`config.mk`:
```
export PLATFORM = ihp-sg13g2
export DESIGN_NAME = dice_round_judge
export DESIGN_NICKNAME = d
export VERILOG_FILES = /design/src/rtl/dice_round_judge_pkg.sv /design/src/rtl/dice_hold_timer.sv /design/src/rtl/dice_round_judge.sv
export SDC_FILE = /design/constraint.sdc
export NUM_CORES = 1
export LEC_CHECK = 0
export BUFFER_PORTS_ARGS = -buffer_cell sg13g2_buf_4
export CORE_MARGIN = 25
export CORE_UTILIZATION = 40
export DETAILED_ROUTE_END_ITERATION = 7
export PLACE_DENSITY = 0.72
export SETUP_SLACK_MARGIN = 0.15
export SYNTH_ARGS = -nofsm -noshare
export SYNTH_HDL_FRONTEND = slang
export SYNTH_SLANG_ARGS = --single-unit
```
`constraint.sdc`:
```
create_clock -name clk -period 1.91 [get_ports clk]
set_input_delay 0.382 -clock clk [delete_from_list [all_inputs] [get_ports clk]]
set_output_delay 0.382 -clock clk [all_outputs]
set_load 0.01 [all_outputs]
```
`src/rtl/dice_round_judge_pkg.sv`:
```
// ============================================================================
// Module      : dice_round_judge_pkg
// Description : Shared result/winner codes, FSM state encoding and die range
//               for the dice round judge.
// Revision    : 1.0 - initial release
// ============================================================================
`default_nettype none

package dice_round_judge_pkg;

    // Round result codes
    localparam logic [1:0] RES_NONE = 2'b00;
    localparam logic [1:0] RES_P1   = 2'b01;
    localparam logic [1:0] RES_P2   = 2'b10;
    localparam logic [1:0] RES_TIE  = 2'b11;  // tie or void round

    // Match winner codes
    localparam logic [1:0] WIN_NONE = 2'b00;
    localparam logic [1:0] WIN_P1   = 2'b01;
    localparam logic [1:0] WIN_P2   = 2'b10;

    // Legal die face range
    localparam logic [3:0] DICE_MIN = 4'd1;
    localparam logic [3:0] DICE_MAX = 4'd6;

    // Judge FSM states
    typedef enum logic [1:0] {
        ST_WAIT  = 2'd0,
        ST_JUDGE = 2'd1,
        ST_SHOW  = 2'd2,
        ST_OVER  = 2'd3
    } state_t;

    // True when a latched die value is a real face
    function automatic logic die_legal(input logic [3:0] v);
        return (v >= DICE_MIN) && (v <= DICE_MAX);
    endfunction

endpackage

`default_nettype wire

```
`src/rtl/dice_hold_timer.sv`:
```
// ============================================================================
// Module      : dice_hold_timer
// Description : Counts RESULT_HOLD cycles after a load; done is high during
//               the final counted cycle so the caller can leave on that edge.
// Revision    : 1.0 - initial release
// ============================================================================
`default_nettype none

module dice_hold_timer #(
    parameter int RESULT_HOLD = 500,
    parameter int HOLD_W      = 10
) (
    input  logic clk,
    input  logic rst,
    input  logic clr_i,
    input  logic load_i,
    output logic done_o
);

    localparam logic [HOLD_W-1:0] LOAD_VAL = HOLD_W'(RESULT_HOLD - 1);

    logic [HOLD_W-1:0] cnt_q;
    logic              busy_q;

    assign done_o = busy_q && (cnt_q == '0);

    // Down-counter: loaded while the judge evaluates, runs through the show window
    always_ff @(posedge clk or posedge rst) begin
        if (rst) begin
            cnt_q  <= '0;
            busy_q <= 1'b0;
        end else if (clr_i) begin
            cnt_q  <= '0;
            busy_q <= 1'b0;
        end else if (load_i) begin
            cnt_q  <= LOAD_VAL;
            busy_q <= 1'b1;
        end else if (busy_q) begin
            if (cnt_q == '0) begin
                busy_q <= 1'b0;
            end else begin
                cnt_q <= cnt_q - 1'b1;
            end
        end
    end

endmodule

`default_nettype wire

```
`src/rtl/dice_round_judge.sv`:
```
// ============================================================================
// Module      : dice_round_judge
// Description : Collects both players' settled dice, judges each round, keeps
//               match scores, holds the result for display and declares the
//               match winner. All outputs are registered.
// Revision    : 1.0 - initial release
// ============================================================================
`default_nettype none

module dice_round_judge
    import dice_round_judge_pkg::*;
#(
    parameter int WIN_SCORE   = 3,
    parameter int RESULT_HOLD = 500,
    parameter int HOLD_W      = 10
) (
    input  logic       clk,
    input  logic       rst,
    input  logic       finish1,
    input  logic       finish2,
    input  logic [3:0] dice1,
    input  logic [3:0] dice2,
    input  logic       new_game,
    output logic       roll_enable,
    output logic [3:0] score1,
    output logic [3:0] score2,
    output logic [3:0] round_cnt,
    output logic [1:0] round_result,
    output logic       result_valid,
    output logic [1:0] match_winner
);

    localparam logic [3:0] WIN_VAL = 4'(WIN_SCORE);

    state_t     state_q;
    logic       got1_q, got2_q;
    logic [3:0] die1_q, die2_q;
    logic [3:0] score1_q, score2_q, round_cnt_q;
    logic [1:0] result_q, winner_q;
    logic       valid_q, roll_en_q;

    logic       got1_d, got2_d;
    logic [1:0] verdict_d;
    logic       hold_done;

    assign roll_enable  = roll_en_q;
    assign score1       = score1_q;
    assign score2       = score2_q;
    assign round_cnt    = round_cnt_q;
    assign round_result = result_q;
    assign result_valid = valid_q;
    assign match_winner = winner_q;

    // A player counts as "in" for this round once any finish has been seen
    assign got1_d = got1_q | finish1;
    assign got2_d = got2_q | finish2;

    // Round verdict from the latched dice; any illegal face voids the round
    always_comb begin
        verdict_d = RES_TIE;
        if (die_legal(die1_q) && die_legal(die2_q)) begin
            if (die1_q > die2_q) begin
                verdict_d = RES_P1;
            end else if (die2_q > die1_q) begin
                verdict_d = RES_P2;
            end
        end
    end

    dice_hold_timer #(
        .RESULT_HOLD (RESULT_HOLD),
        .HOLD_W      (HOLD_W)
    ) u_hold_timer (
        .clk    (clk),
        .rst    (rst),
        .clr_i  (new_game),
        .load_i (state_q == ST_JUDGE),
        .done_o (hold_done)
    );

    // Judge FSM with its datapath; new_game overrides everything else
    always_ff @(posedge clk or posedge rst) begin
        if (rst) begin
            state_q     <= ST_WAIT;
            got1_q      <= 1'b0;
            got2_q      <= 1'b0;
            die1_q      <= '0;
            die2_q      <= '0;
            score1_q    <= '0;
            score2_q    <= '0;
            round_cnt_q <= '0;
            result_q    <= RES_NONE;
            winner_q    <= WIN_NONE;
            valid_q     <= 1'b0;
            roll_en_q   <= 1'b1;
        end else if (new_game) begin
            state_q     <= ST_WAIT;
            got1_q      <= 1'b0;
            got2_q      <= 1'b0;
            score1_q    <= '0;
            score2_q    <= '0;
            round_cnt_q <= '0;
            result_q    <= RES_NONE;
            winner_q    <= WIN_NONE;
            valid_q     <= 1'b0;
            roll_en_q   <= 1'b1;
        end else begin
            case (state_q)
                ST_WAIT: begin
                    // Only the first settle per player per round is kept
                    if (finish1 && !got1_q) begin
                        got1_q <= 1'b1;
                        die1_q <= dice1;
                    end
                    if (finish2 && !got2_q) begin
                        got2_q <= 1'b1;
                        die2_q <= dice2;
                    end
                    if (got1_d && got2_d) begin
                        state_q   <= ST_JUDGE;
                        roll_en_q <= 1'b0;
                    end
                end
                ST_JUDGE: begin
                    result_q <= verdict_d;
                    if (verdict_d == RES_P1 && score1_q < WIN_VAL) begin
                        score1_q <= score1_q + 1'b1;
                    end
                    if (verdict_d == RES_P2 && score2_q < WIN_VAL) begin
                        score2_q <= score2_q + 1'b1;
                    end
                    if (round_cnt_q != 4'd15) begin
                        round_cnt_q <= round_cnt_q + 1'b1;
                    end
                    got1_q    <= 1'b0;
                    got2_q    <= 1'b0;
                    valid_q   <= 1'b1;
                    roll_en_q <= 1'b0;
                    state_q   <= ST_SHOW;
                end
                ST_SHOW: begin
                    if (hold_done) begin
                        valid_q <= 1'b0;
                        if (score1_q == WIN_VAL || score2_q == WIN_VAL) begin
                            state_q   <= ST_OVER;
                            winner_q  <= (score1_q == WIN_VAL) ? WIN_P1 : WIN_P2;
                            roll_en_q <= 1'b0;
                        end else begin
                            state_q   <= ST_WAIT;
                            roll_en_q <= 1'b1;
                        end
                    end
                end
                ST_OVER: begin
                    roll_en_q <= 1'b0;
                end
                default: begin
                    state_q <= ST_WAIT;
                end
            endcase
        end
    end

endmodule

`default_nettype wire

```
# Yosys cells after proc, flatten, opt, wreduce, memory -nomap -nowiden
# Cells that the tools add are included.
dict set report classes {
  addsub 4
  magnitude_cmp 8
  eq_ne 13
  n_mux 46
  bitwise_logic 3
  n_reduce_logical 38
}
# cell count
set ops {}
lappend ops {{2-to-1 mux 10 bit} 4}
lappend ops {{2-to-1 mux 4 bit} 9}
lappend ops {{2-to-1 mux 2 bit} 13}
lappend ops {{AND reduction 2 bit} 8}
lappend ops {{2-to-1 mux 1 bit} 15}
lappend ops {{nonzero test 2 bit} 7}
lappend ops {{adder 4 x 1 -> 4 bit, second input constant} 3}
lappend ops {{!= test 3 bit, second input constant} 4}
lappend ops {{AND reduction 3 bit} 4}
lappend ops {{zero test 10 bit} 1}
lappend ops {{subtractor 10 x 1 -> 10 bit, second input constant} 1}
lappend ops {{logical AND 1 bit} 9}
lappend ops {{nonzero test 3 bit} 3}
lappend ops {{equality test 4 x 2 -> 1 bit, second input constant} 2}
lappend ops {{greater-or-equal comparator 4 x 1 -> 1 bit, second input constant} 2}
lappend ops {{> comparator 4 bit} 2}
lappend ops {{less-or-equal comparator 4 x 3 -> 1 bit, second input constant} 2}
lappend ops {{less-than comparator 4 x 2 -> 1 bit, second input constant} 2}
lappend ops {{equality test 2 bit, second input constant} 3}
lappend ops {{case mux 1 bit (2 select lines)} 3}
lappend ops {{case mux 2 bit (3 select lines)} 1}
lappend ops {{equality test 2 x 1 -> 1 bit, second input constant} 2}
lappend ops {{!= test 4 bit, second input constant} 1}
lappend ops {{nonzero test 4 bit} 1}
lappend ops {{8 further kinds} 10}
dict set report totals {
  reg_bits 41
  in_bits 13
  out_inout_bits 18
  word_cells 126
}

# Longest topological paths before layout
# Gate-level depths: netlist of the first run.
dict set report depth {
  word_depth 9
  depth_mapped 6
  depth_no_buf 5
}

# Modules after synthesis
# From an unflattened synthesis of the first run, not the netlist that was laid out.
dict set report hier_totals {
  cells_unflattened 214
  hier_area_um2 3675.9
}
# mod instances cells_each area_per_inst_um2 seq_area_each_um2
set modules_own_cells {}
lappend modules_own_cells {dice_round_judge 1 145 2600.0 1469.7}
lappend modules_own_cells {dice_hold_timer 1 69 1075.9 538.9}

# Worst setup path after synthesis of the first run
# Ideal clock, no wire load.
dict set report synth_path {
  path_type {reg-to-reg}
  from {register u_hold_timer.cnt_q[7]}
  to {register state_q[0]}
  setup_ns 0.138
  arrival_time_ns 0.869
  required_ns 1.772
  setup_slack_ns 0.903
  stages_incl_launch_ff 6
  path_buffers 0
  synth_period_minus_slack_ns 1.007
  path_cell_list {dfrbpq_1 or3_2 or4_2 nor2_2 nand2_1 a221oi_1}
}
dict set report synth_via {
  elab_chain_len 4
}
# item line_no
set synth_lines {}
lappend synth_lines {{start, declared} dice_hold_timer.sv:22} ;# logic [HOLD_W-1:0] cnt_q;
lappend synth_lines {{start signal, assigned} dice_hold_timer.sv:42} ;# cnt_q <= cnt_q - 1'b1;
lappend synth_lines {{zero test 10 bit} dice_hold_timer.sv:25} ;# assign done_o = busy_q && (cnt_q == '0);
lappend synth_lines {{logical AND 1 bit} dice_hold_timer.sv:25}
lappend synth_lines {{!= test 3 bit (no line)} n/a}
lappend synth_lines {{AND reduction 3 bit (no line)} n/a}
lappend synth_lines {{end signal, assigned} dice_round_judge.sv:84} ;# state_q <= ST_WAIT;
lappend synth_lines {{end signal, assigned} dice_round_judge.sv:97} ;# state_q <= ST_WAIT;
lappend synth_lines {{end signal, assigned} dice_round_judge.sv:120} ;# state_q <= ST_JUDGE;
lappend synth_lines {{end, declared} dice_round_judge.sv:35} ;# state_t state_q;
# No other way between the ends.
# A chain may end at the register's enable or synchronous reset.

# Worst setup path in the final report of the first run
dict set report layout_path {
  from {register state_q[1]}
  to {register score1_q[0] (netlist: score1[0])}
}
dict set report layout_via {
  elab_chain_len 3
}
# item line_no
set layout_lines {}
lappend layout_lines {{equality test 2 x 1 -> 1 bit} dice_round_judge.sv:108} ;# case (state_q)
lappend layout_lines {{nonzero test 2 bit (no line)} n/a}
lappend layout_lines {{AND reduction 2 bit (no line)} n/a}
lappend layout_lines {{end signal, assigned} dice_round_judge.sv:127} ;# score1_q <= score1_q + 1'b1;
lappend layout_lines {{end, declared} dice_round_judge.sv:38} ;# logic [3:0] score1_q, score2_q, round_cnt_q;
# No other way between the ends.

==> results by group, run 1 <==
Worst setup path
  • Crit Path Class: flop to flop
  • Crit path launch: state_q[1]
  • Worst r2r src: state_q[1]
  • Crit path cell chain: nand2b_2 > nor3_1 > and4_1 > and4_1 > nor3_1
  • Crit-path max FO: 8
  • Startpoint Class: flop
  • Critical path's slowest cell: and4_1
  • Arrival time worst endpoint: 1250 ps
  • Max incr delay on CP: between 200 and 300 ps
  • WP data required: ~2000 ps
  • Endpoint type of the worst setup path: flop

Timing
  • Final setup margin: 761 ps
  • Fin crit period: 1150 ps
  • Worst Tran Pin Value: ~300 ps
  • Final setup fails: 0
  • Slew Viols, Final: 0
  • Slew headroom: around nine tenths
  • Setup TNS: 0 ps
  • Peak Freq: 870 MHz
  • Post-Route Skew: roughly 3.4 ps
  • Max-fanout violation count: 0
  • Final hold vios: 0
  • Period utilisation layout: between 60% and 70%
  • Unrepaired setup endpoints after global routing: false

Placement
  • Post-Place Setup Slack: ~680 ps
  • IO Port Bufs: 30
  • Placed Cells: between 200 and 250
  • Global placement routability congestion: 0.482
  • DP HPWL: approximately 5000 um

Die
  • Die Ht: 145 um
  • Core Box Area: between 8000 and 9000 sq um
  • Standard-cell rows: 24
  • Die area: roughly 21000 sq um
  • Chip Width: 145 um
  • I/O Pins: 31
  • TAP cells: 0
  • Starting Density: 42.3%

Logic synthesis
  • Sequential element share of the synthesized area: 55.3%
  • Synth area leader: dfrbpq_1
  • Synth Instances: around 200
  • Syn Nets: 216
  • Distinct cells, synth: 30
  • #FFs+latches synth: 41
  • Top cells by area, synth: dfrbpq_1 55%, a21oi_1 4.7%, mux2_1 4.5%, o21ai_1 4.5%, nand3_1 3.5%
  • Synth warn: 1
  • Share of Yosys cell area claimed by the top area cell type: 55.3%
  • Synth Flop Type: dfrbpq_1
  • Synth Area per Inst: 17.9 sq um
  • Synthesized cell area: 3630 sq um

Clock network
  • Hold-fix buffers, CTS: 0
  • Clock transition at path regs: approximately 40 ps
  • CTS tree: built
  • Setup Buffers After CTS: 0
  • Clock Sink Count: 41
  • Inserted Clock Buffers: 9
  • Clk root buf: buf_4
  • Clk Latency, worst-skew pair: 220 ps
  • Clock Path Buffers: 2
  • Htree depth: 3
  • Post-cts sizing count: 0

Route
  • Via density: 6.16
  • Vias: about 1600
  • Final WL: 6400 um
  • DRT antenna net count: 0
  • First-pass DRT Iterations: 4
  • DRT iter0 DRCs: 70
  • Avg WL per Cell: 25.1 um
  • Drt drc: 0

Global route
  • GRT Util Overall: 4.34%
  • Vias in the first global route: 1652
  • First-pass GRT wire length: 10300 um
  • Initial antenna violation count: 0
  • Global route overflow: 0
  • Largest net degree at the start of global routing: 9

Power
  • Power Internal: 1800 uW
  • Comb pwr share: 20.0%
  • Tot Pwr: approximately 2300 uW
  • P_leak: 0.295 uW
  • Cell Pwr Density: approximately 550 nW/um^2
  • Flop pwr share: a little under two thirds
  • Clock power share: 16.3%
  • Sw Ratio: 23.0%
  • Max IR drop VDD: 4.31 mV
  • Switching pwr: 540 uW

Final layout
  • Most common cell after layout, fill and taps aside: dfrbpq_1
  • Final core occ: 49.9%
  • Most frequent cells in the layout: 41 x dfrbpq_1, 39 x buf_4, 19 x a21oi_1, 18 x o21ai_1, 18 x inv_1
  • Antenna Cells: 0
  • Area grow syn2layout: 17.8%
  • Nets: 263
  • Post-Layout Cell Count: 255
  • Share of layout cells above drive strength 1: 18.8%

Job
  • Max-capacitance violation count: 0

Min path
  • Critical hold path startpoint: new_game
  • Hold Crit Class: input port to flop

Status
  • Run status: finished clean
-- flip-flops by register name, summed over array words and instances, names as in the netlist --
signal and cells:
score2 4, u_hold_timer.cnt_q 10, got2_q 1, match_winner 2
round_result 2, state_q 2, u_hold_timer.busy_q 1, result_valid 1
got1_q 1, roll_enable 1, round_cnt 4, die1_q 4
die2_q 4, score1 4
-- stage by stage --
stage          instance area, sq um  hold slack (ps)
5_1_grt                        4280              262
3_3_place_gp                   4110              281
2_1_floorplan                  3630              278
4_1_cts                        4280              282
3_5_place_dp                   4110              285
6_report                       4280              290
-- area by class of cell --
type / instances / area [sq um]
fill: 483 / 4300
inverter: 11 / 59.9
timing repair buffer: 41 / 515
multi-input combinational: 146 / 1530
clock inverter: 7 / 38.1
clock buffer: 9 / 131
sequential: 41 / 2010
-- critical path, delay by kind of cell (launching register included) --
family	cells	cell delay [ps]
flops	1	230
simple gates	5	800
-- worst paths after layout --
kind	end	slack (ps)	cells after the start
max	score1[0]	760	5
min	state_q[1]	290	2
max reg2reg	score1[0]	760	5
min reg2reg	score1[3]	290	1
max in group asynchronous	score2[3]	1030	4
min in group asynchronous	score1[2]	430	2
-- cell usage after synthesis (7+ instances only) --
library cell / count
nand3_1: 14
inv_1: 11
a21oi_1: 19
dfrbpq_1: 41
mux2_1: 9
nand2b_1: 7
nor2b_1: 10
nor3_1: 9
nor2_1: 8
o21ai_1: 18
nand2_1: 9
-- routing by layer --
metal   wire length, um  GRT usage [%]
Metal5                0              0
Metal4              117         0.0213
Metal3             2750           6.70
Metal2             3530           11.1
-- power by group through the flow --
| stage | combinational [uW] | clock, uW | sequential [uW] |
|---|---|---|---|
| 3_3_place_gp | 453 | 0 | 1500 |
| 6_report | 469 | 383 | 1490 |
| 2_1_floorplan | 347 | 0 | 1480 |
| 5_1_grt | 526 | 429 | 1500 |
| 3_5_place_dp | 463 | 0 | 1500 |
| 4_1_cts | 469 | 394 | 1490 |
-- cells by family after synthesis --
family | Yosys count | share of synthesized area [%]
AND/OR/NAND/NOR | 93 | 25.5
buffers and inverters | 16 | 2.65
XOR/XNOR | 4 | 1.60
multiplexers | 9 | 4.50
AO/OA/AOI/OAI | 40 | 10.4
flip-flops | 41 | 55.3
No activity file was read; power rests on OpenSTA's default activity.
==> inputs of run 2 (changes only) <==
--- a/config.mk
+++ b/config.mk
@@ -5,6 +5,7 @@
 export SDC_FILE = /design/constraint.sdc
 export NUM_CORES = 1
 export LEC_CHECK = 0
+export ABC_AREA = 1
 export BUFFER_PORTS_ARGS = -buffer_cell sg13g2_buf_4
 export CORE_MARGIN = 25
 export CORE_UTILIZATION = 40
==> constraint.sdc (replaced) <==
create_clock -name clk -period 1.15 [get_ports clk]
set_input_delay 0.23 -clock clk [delete_from_list [all_inputs] [get_ports clk]]
set_output_delay 0.23 -clock clk [all_outputs]
set_load 0.01 [all_outputs]
==> results by group, run 2 <==
Timing
  • Final setup margin: -137 ps (-898 ps)
  • Max-fanout violation count: 0 (unchanged)
  • Setup TNS: -1110 ps (-1110 ps)
  • Peak Freq: 777 MHz (-11%)
  • Slew Viols, Final: 0 (unchanged)
  • Post-Route Skew: 3.81 ps (+0.416 ps)
  • Slew headroom: 91.3% (+3.3 points)
  • Fin Hold WS: 179 ps (-112 ps)
  • Final setup fails: 16 (+16)
  • Fin crit period: 1290 ps (+138 ps)
  • Period utilisation layout: 112% (+52 points)
  • Worst Tran Pin Value: 219 ps (-81.7 ps)
  • Unrepaired setup endpoints after global routing: true
  • Final hold vios: 0 (unchanged)

Logic synthesis
  • Synth area leader: dfrbpq_1
  • Synth warn: 1 (unchanged)
  • Sequential element share of the synthesized area: 54.0% (-1.3 points)
  • Top cells by area, synth: dfrbpq_1 54%, nand2_1 9.9%, nand3_1 5.4%, a21oi_1 5.1%, inv_1 4.8%
  • Share of Yosys cell area claimed by the top area cell type: 54.0% (-1.3 points)
  • Synth Flop Type: dfrbpq_1
  • Most instantiated cells after synthesis: 51 x nand2_1, 41 x dfrbpq_1, 33 x inv_1, 22 x nand3_1, 22 x nor2_1
  • Synth Area per Inst: 14.9 sq um (-16%)
  • Syn Nets: 262 (+21%)
  • Synth Instances: 249 (+23%)
  • Most frequent cell after synthesis: nand2_1
  • Distinct cells, synth: 26 (-13%)
  • Synthesized cell area: 3720 sq um (+2.5%)
  • #FFs+latches synth: 41 (unchanged)

Final layout
  • Area grow syn2layout: 35.0%
  • Antenna Cells: 0 (unchanged)
  • Share of layout cells above drive strength 1: 34.4% (+16 points)
  • Post-Layout Cell Count: 352 (+38%)
  • Most common cell after layout, fill and taps aside: buf_1
  • Nets: 360 (+37%)
  • Top reg by flops: u_hold_timer.cnt_q
  • Most frequent cells in the layout: 46 x buf_1, 43 x buf_4, 32 x inv_1, 32 x dfrbpq_1, 30 x nand2_1
  • Number of flip-flops under the largest register name: 10 (unchanged)

Die
  • Die Ht: 146 um (+0.82%)
  • Core Box Area: 9070 sq um (+5.8%)
  • Standard-cell rows: 25 (+4.2%)
  • I/O Pins: 31 (unchanged)
  • Die area: 21400 sq um (+1.6%)
  • Starting Density: 41.0% (-1.3 points)
  • Chip Width: 146 um (+0.82%)
  • TAP cells: 0 (unchanged)

Power
  • Max IR drop VDD: 8.76 mV (+100%)
  • Power Internal: 3820 uW (+110%)
  • Comb pwr share: 38.0% (+18 points)
  • Tot Pwr: 5470 uW (+130%)
  • Cell Pwr Density: 1090 nW/um^2 (+99%)
  • Switching pwr: 1650 uW (+210%)
  • P_leak: 0.282 uW (-4.4%)
  • Flop pwr share: 50.4% (-13 points)
  • Clock power share: 11.6% (-4.7 points)
  • Sw Ratio: 30.1% (+7.1 points)

Global route
  • Vias in the first global route: 1891 (+14%)
  • First-pass GRT wire length: 11600 um (+13%)
  • Initial antenna violation count: 0 (unchanged)
  • Largest net degree at the start of global routing: 9 (unchanged)
  • Global route overflow: 0 (unchanged)
  • GRT Util Overall: 4.78% (+0.45 points)

Route
  • Metal2 Wirelength: 4080 um (+16%)
  • Final WL: 7400 um (+16%)
  • Metal4 wire len: 199 um (+70%)
  • Via density: 5.37 (-13%)
  • First-pass DRT Iterations: 4 (unchanged)
  • Drt drc: 0 (unchanged)
  • DRT iter0 DRCs: 160 (+130%)
  • Metal3 wire length: 3120 um (+13%)
  • Avg WL per Cell: 21.0 um (-16%)
  • Vias: 1891 (+20%)
  • DRT antenna net count: 0 (unchanged)

Worst setup path
  • RR Endpoint: roll_enable
  • Crit Path Class: flop to flop
  • Crit path launch: u_hold_timer.cnt_q[1]
  • Crit-path max FO: 3 (-5)
  • WP data required: 1240 ps (-770 ps)
  • Endpoint type of the worst setup path: flop
  • Arrival time worst endpoint: 1380 ps (+130 ps)
  • Startpoint Class: flop
  • Flop-to-flop setup slack: -140 ps (-900 ps)
  • R2R depth: 10 (+5)
  • Worst r2r src: u_hold_timer.cnt_q[1]

Min path
  • Worst hold path endpoint: die2_q[2]
  • Hold Crit Class: input port to flop
  • Critical hold path startpoint: dice2[2]
  • Worst Hold Depth: 3 (+1)

Clock network
  • Inserted Clock Buffers: 9 (unchanged)
  • Clock transition at path regs: 40 ps (about the same)
  • Clock Path Buffers: 2 (unchanged)
  • Clk root buf: buf_4
  • Clk Latency, worst-skew pair: 230 ps (about the same)
  • Clock Sink Count: 41 (unchanged)
  • Htree depth: 3 (unchanged)
  • CTS tree: built

Placement
  • Placed Cells: 306 (+28%)
  • DP HPWL: 5280 um (+6.2%)
  • IO Port Bufs: 30 (unchanged)
  • Global placement routability congestion: 0.473 (-1.9%)

Status
  • Failing checks: negative setup slack
  • Run status: complete, but fails checks

Job
  • Max-capacitance violation count: 0 (unchanged)
-- run 2: changes by cell type after synthesis, moves of 5 or more --
cell	delta
inv_1	+22
mux2_1	-8
nand2_1	+42
nand3_1	+8
nor2_1	+14
nor3_1	-5
o21ai_1	-5
or2_1	-5
-- run 2: per-layer routing --
layer | GRT usage [%] | vias up | share of wire, %
Metal5 | 0 | - | 0
Metal4 | 0.0214 | 0 | 2.7
Metal3 | 7.14 | 37 | 42
Metal2 | 12.6 | 803 | 55
Metal1 | - | 1051 | -
-- run 2: worst max path at each step --
stage,end,slack [ps]
6_report,roll_enable,-140
2_1_floorplan,roll_enable,-90
3_3_place_gp,match_winner[0],-60
3_5_place_dp,match_winner[0],-110
4_1_cts,match_winner[0],-110
5_1_grt,match_winner[0],-240
-- run 2: logic make-up (layout without fill, tap and decap cells) --
family          after synthesis  in the layout  share of synthesized area (%)
simple gates                129            129                           29.1
flops                        41             41                           54.0
compound gates               39             39                           9.99
buf+inv                      37            140                           5.70
xor+xnor                      2              2                          0.780
mux                           1              1                          0.488
-- run 2: what timing repair did --
item	in CTS	in global routing
setup buffers	18	12
hold buffers	0	0
pin swaps	19	18
gates resized for setup	42	19
endpoints found under the setup margin	28	35
cloned	0	0
-- run 2: area by class of cell --
class	count	area, sq um
clock inverter	7	38.1
inverter	34	212
fill	508	4050
timing repair buffer	90	947
clock buffer	9	131
multi-input combinational	171	1670
sequential	41	2020
-- run 2: power groups by stage --
stage,Clock [uW],Combinational [uW],Sequential (uW)
2_1_floorplan,0,961,2710
3_3_place_gp,0,1500,2730
3_5_place_dp,0,1530,2730
4_1_cts,654,1840,2750
5_1_grt,714,2320,2790
6_report,635,2080,2760
-- run 2: critical path, cell delays in order, from the launching register on --
cell	delay, ps
dfrbpq_2	190
nor2_2	60
nand3_1	110
nor3_2	100
nand3_1	150
nor2_2	110
nand3_1	130
buf_1	110
nand2_2	40
nand2_2	60
o21ai_1	90
-- run 2: per-stage QoR --
step                worst slack (ps)  util [%]  area (sq um)
floorplan                      -94.9         -          3740
global placement               -56.0      48.5          4400
detailed placement              -110      48.5          4400
CTS                             -115      53.5          4850
global route                    -242      55.4          5020
finish                          -137      55.4          5020
==> inputs of run 3 (changes only) <==
--- a/config.mk
+++ b/config.mk
@@ -11,7 +11,6 @@
 export CORE_UTILIZATION = 40
 export DETAILED_ROUTE_END_ITERATION = 7
 export PLACE_DENSITY = 0.72
-export SETUP_SLACK_MARGIN = 0.15
 export SYNTH_ARGS = -nofsm -noshare
 export SYNTH_HDL_FRONTEND = slang
 export SYNTH_SLANG_ARGS = --single-unit
==> results by group, run 3 (synthesized netlist as in run 2, its figures left out) <==
Timing
  • Slew headroom: 91.5% (+0.19 points)
  • Final setup margin: -106 ps (+31.0 ps)
  • Unrepaired setup endpoints after global routing: true
  • Peak Freq: 796 MHz (+2.5%)
  • Final setup fails: 15 (-1)
  • Final hold vios: 0 (unchanged)
  • Fin crit period: 1260 ps (-31.0 ps)
  • Period utilisation layout: 109% (-2.7 points)
  • Post-Route Skew: 3.95 ps (+0.136 ps)
  • Max-fanout violation count: 0 (unchanged)
  • Fin Hold WS: 172 ps (-6.29 ps)
  • Slew Viols, Final: 0 (unchanged)
  • Worst Tran Pin Value: 214 ps (-4.64 ps)

Route
  • DRT iter0 DRCs: 150 (-6.3%)
  • Vias: 1880 (-0.58%)
  • Metal3 wire length: 3140 um (+0.77%)
  • First-pass DRT Iterations: 4 (unchanged)
  • Metal4 wire len: 232 um (+17%)
  • Drt drc: 0 (unchanged)
  • Avg WL per Cell: 21.4 um (+1.9%)
  • Metal2 Wirelength: 3790 um (-7.1%)
  • Via density: 5.61 (+4.5%)
  • Final WL: 7180 um (-3.0%)
  • DRT antenna net count: 0 (unchanged)

Worst setup path
  • Crit Path Class: flop to flop
  • Startpoint Class: flop
  • WP data required: 1250 ps (about the same)
  • Endpoint type of the worst setup path: flop
  • Arrival time worst endpoint: 1360 ps (-20 ps)
  • Crit-path max FO: 4 (+1)

Final layout
  • Number of fill cells: 515 (+1.4%)
  • Area grow syn2layout: 27.3%
  • Nets: 343 (-4.7%)
  • Number of flip-flops under the largest register name: 10 (unchanged)
  • Most frequent cells in the layout: 40 x nand2_1, 40 x buf_4, 37 x buf_1, 34 x inv_1, 33 x dfrbpq_1
  • Share of layout cells above drive strength 1: 25.7% (-8.7 points)
  • Antenna Cells: 0 (unchanged)
  • Multi-input logic area: 1560 sq um (-6.6%)
  • Register area: 2020 sq um (about the same)
  • Top reg by flops: u_hold_timer.cnt_q

Status
  • Failing checks: negative setup slack
  • Run status: complete, but fails checks

Power
  • P_leak: 0.298 uW (+5.7%)
  • Switching pwr: 1520 uW (-7.8%)
  • Tot Pwr: 5120 uW (-6.3%)
  • Cell Pwr Density: 1080 nW/um^2 (-0.59%)
  • Comb pwr share: 33.8% (-4.2 points)
  • Clock power share: 12.6% (+1.0 points)
  • Sw Ratio: 29.7% (-0.49 points)
  • Power Internal: 3600 uW (-5.6%)
  • Max IR drop VDD: 7.33 mV (-16%)
  • Flop pwr share: 53.6% (+3.2 points)

Clock network
  • Clock transition at path regs: 50 ps (about the same)
  • Clock Path Buffers: 2 (unchanged)
  • Htree depth: 3 (unchanged)
  • CTS tree: built
  • Inserted Clock Buffers: 9 (unchanged)
  • Clk Latency, worst-skew pair: 230 ps (about the same)
  • Clock Sink Count: 41 (unchanged)
  • Clk root buf: buf_4

Min path
  • Hold Crit Class: input port to flop

Die
  • Chip Width: 146 um (unchanged)
  • Starting Density: 41.0% (unchanged)
  • Core Box Area: 9070 sq um (unchanged)
  • Die Ht: 146 um (unchanged)
  • TAP cells: 0 (unchanged)
  • Standard-cell rows: 25 (unchanged)
  • Die area: 21400 sq um (unchanged)
  • I/O Pins: 31 (unchanged)

Placement
  • IO Port Bufs: 30 (unchanged)
  • Global placement routability congestion: 0.476 (+0.70%)
  • DP HPWL: 5480 um (+3.7%)

Global route
  • Vias in the first global route: 1959 (+3.6%)
  • First-pass GRT wire length: 11500 um (-0.19%)
  • Global route overflow: 0 (unchanged)
  • Initial antenna violation count: 0 (unchanged)
  • Largest net degree at the start of global routing: 9 (unchanged)
  • GRT Util Overall: 4.77% (-0.014 points)

Job
  • Max-capacitance violation count: 0 (unchanged)
-- run 3: path summary, 6_finish.rpt --
| check | startpoint | to | slack (ps) | cells past startpoint |
|---|---|---|---|---|
| max | u_hold_timer.cnt_q[1] | match_winner[1] | -110 | 9 |
| min | dice1[2] | die1_q[2] | 170 | 3 |
| max reg2reg | u_hold_timer.cnt_q[1] | match_winner[1] | -110 | 9 |
| min reg2reg | roll_enable | roll_enable | 290 | 2 |
| max in group asynchronous | rst | die2_q[0] | 620 | 4 |
| min in group asynchronous | rst | match_winner[1] | 240 | 2 |
-- run 3: what timing repair did --
| item | 4_1_cts | 5_1_grt |
|---|---|---|
| setup buffers | 6 | 8 |
| hold buffers | 0 | 0 |
| endpoints found under the setup margin | 14 | 27 |
| pin swaps | 6 | 9 |
| resized for setup | 3 | 26 |
-- run 3: routing by layer --
layer	GRT usage, %	share of wire [%]
Metal2	12.1	53
Metal3	7.42	44
Metal4	0.107	3.2
Metal5	0	0.15
-- run 3: worst max-delay path: stages (launching register included) --
cell and delay (ps):
dfrbpq_2 190, nor2_2 60, nand3_1 120, nor3_2 100, nand3_1 150, nor2_2 130
nand3_1 150, nor2_2 100, nor2_1 60, nor3_2 70
-- run 3: power by group through the flow --
stage	logic [uW]	registers (uW)	clock network, uW
final	1730	2750	647
after global routing	1950	2780	731
after CTS	1610	2710	663
after detailed placement	1530	2730	0
after global placement	1490	2730	0
after floorplan	952	2700	0
-- run 3: stage by stage --
step / setup slack, ps / area (sq um) / setup TNS (ps) / utilization [%] / cells
floorplan: -94.9 / 3730 / -1090 / - / 249
global route: -220 / 4740 / -2840 / 52.2 / 335
finish: -106 / 4740 / -1030 / 52.2 / 335
detailed placement: -95.2 / 4400 / -913 / 48.5 / 309
CTS: -103 / 4630 / -971 / 51.0 / 330
global placement: -41.8 / 4400 / -334 / 48.5 / 309
-- run 3: cell type report --
class                      count  share of cell area [%]
sequential                    41                    42.7
multi-input combinational    171                    33.0
timing repair buffer          73                    16.4
inverter                      34                    4.33
clock buffer                   9                    2.76
clock inverter                 7                   0.805
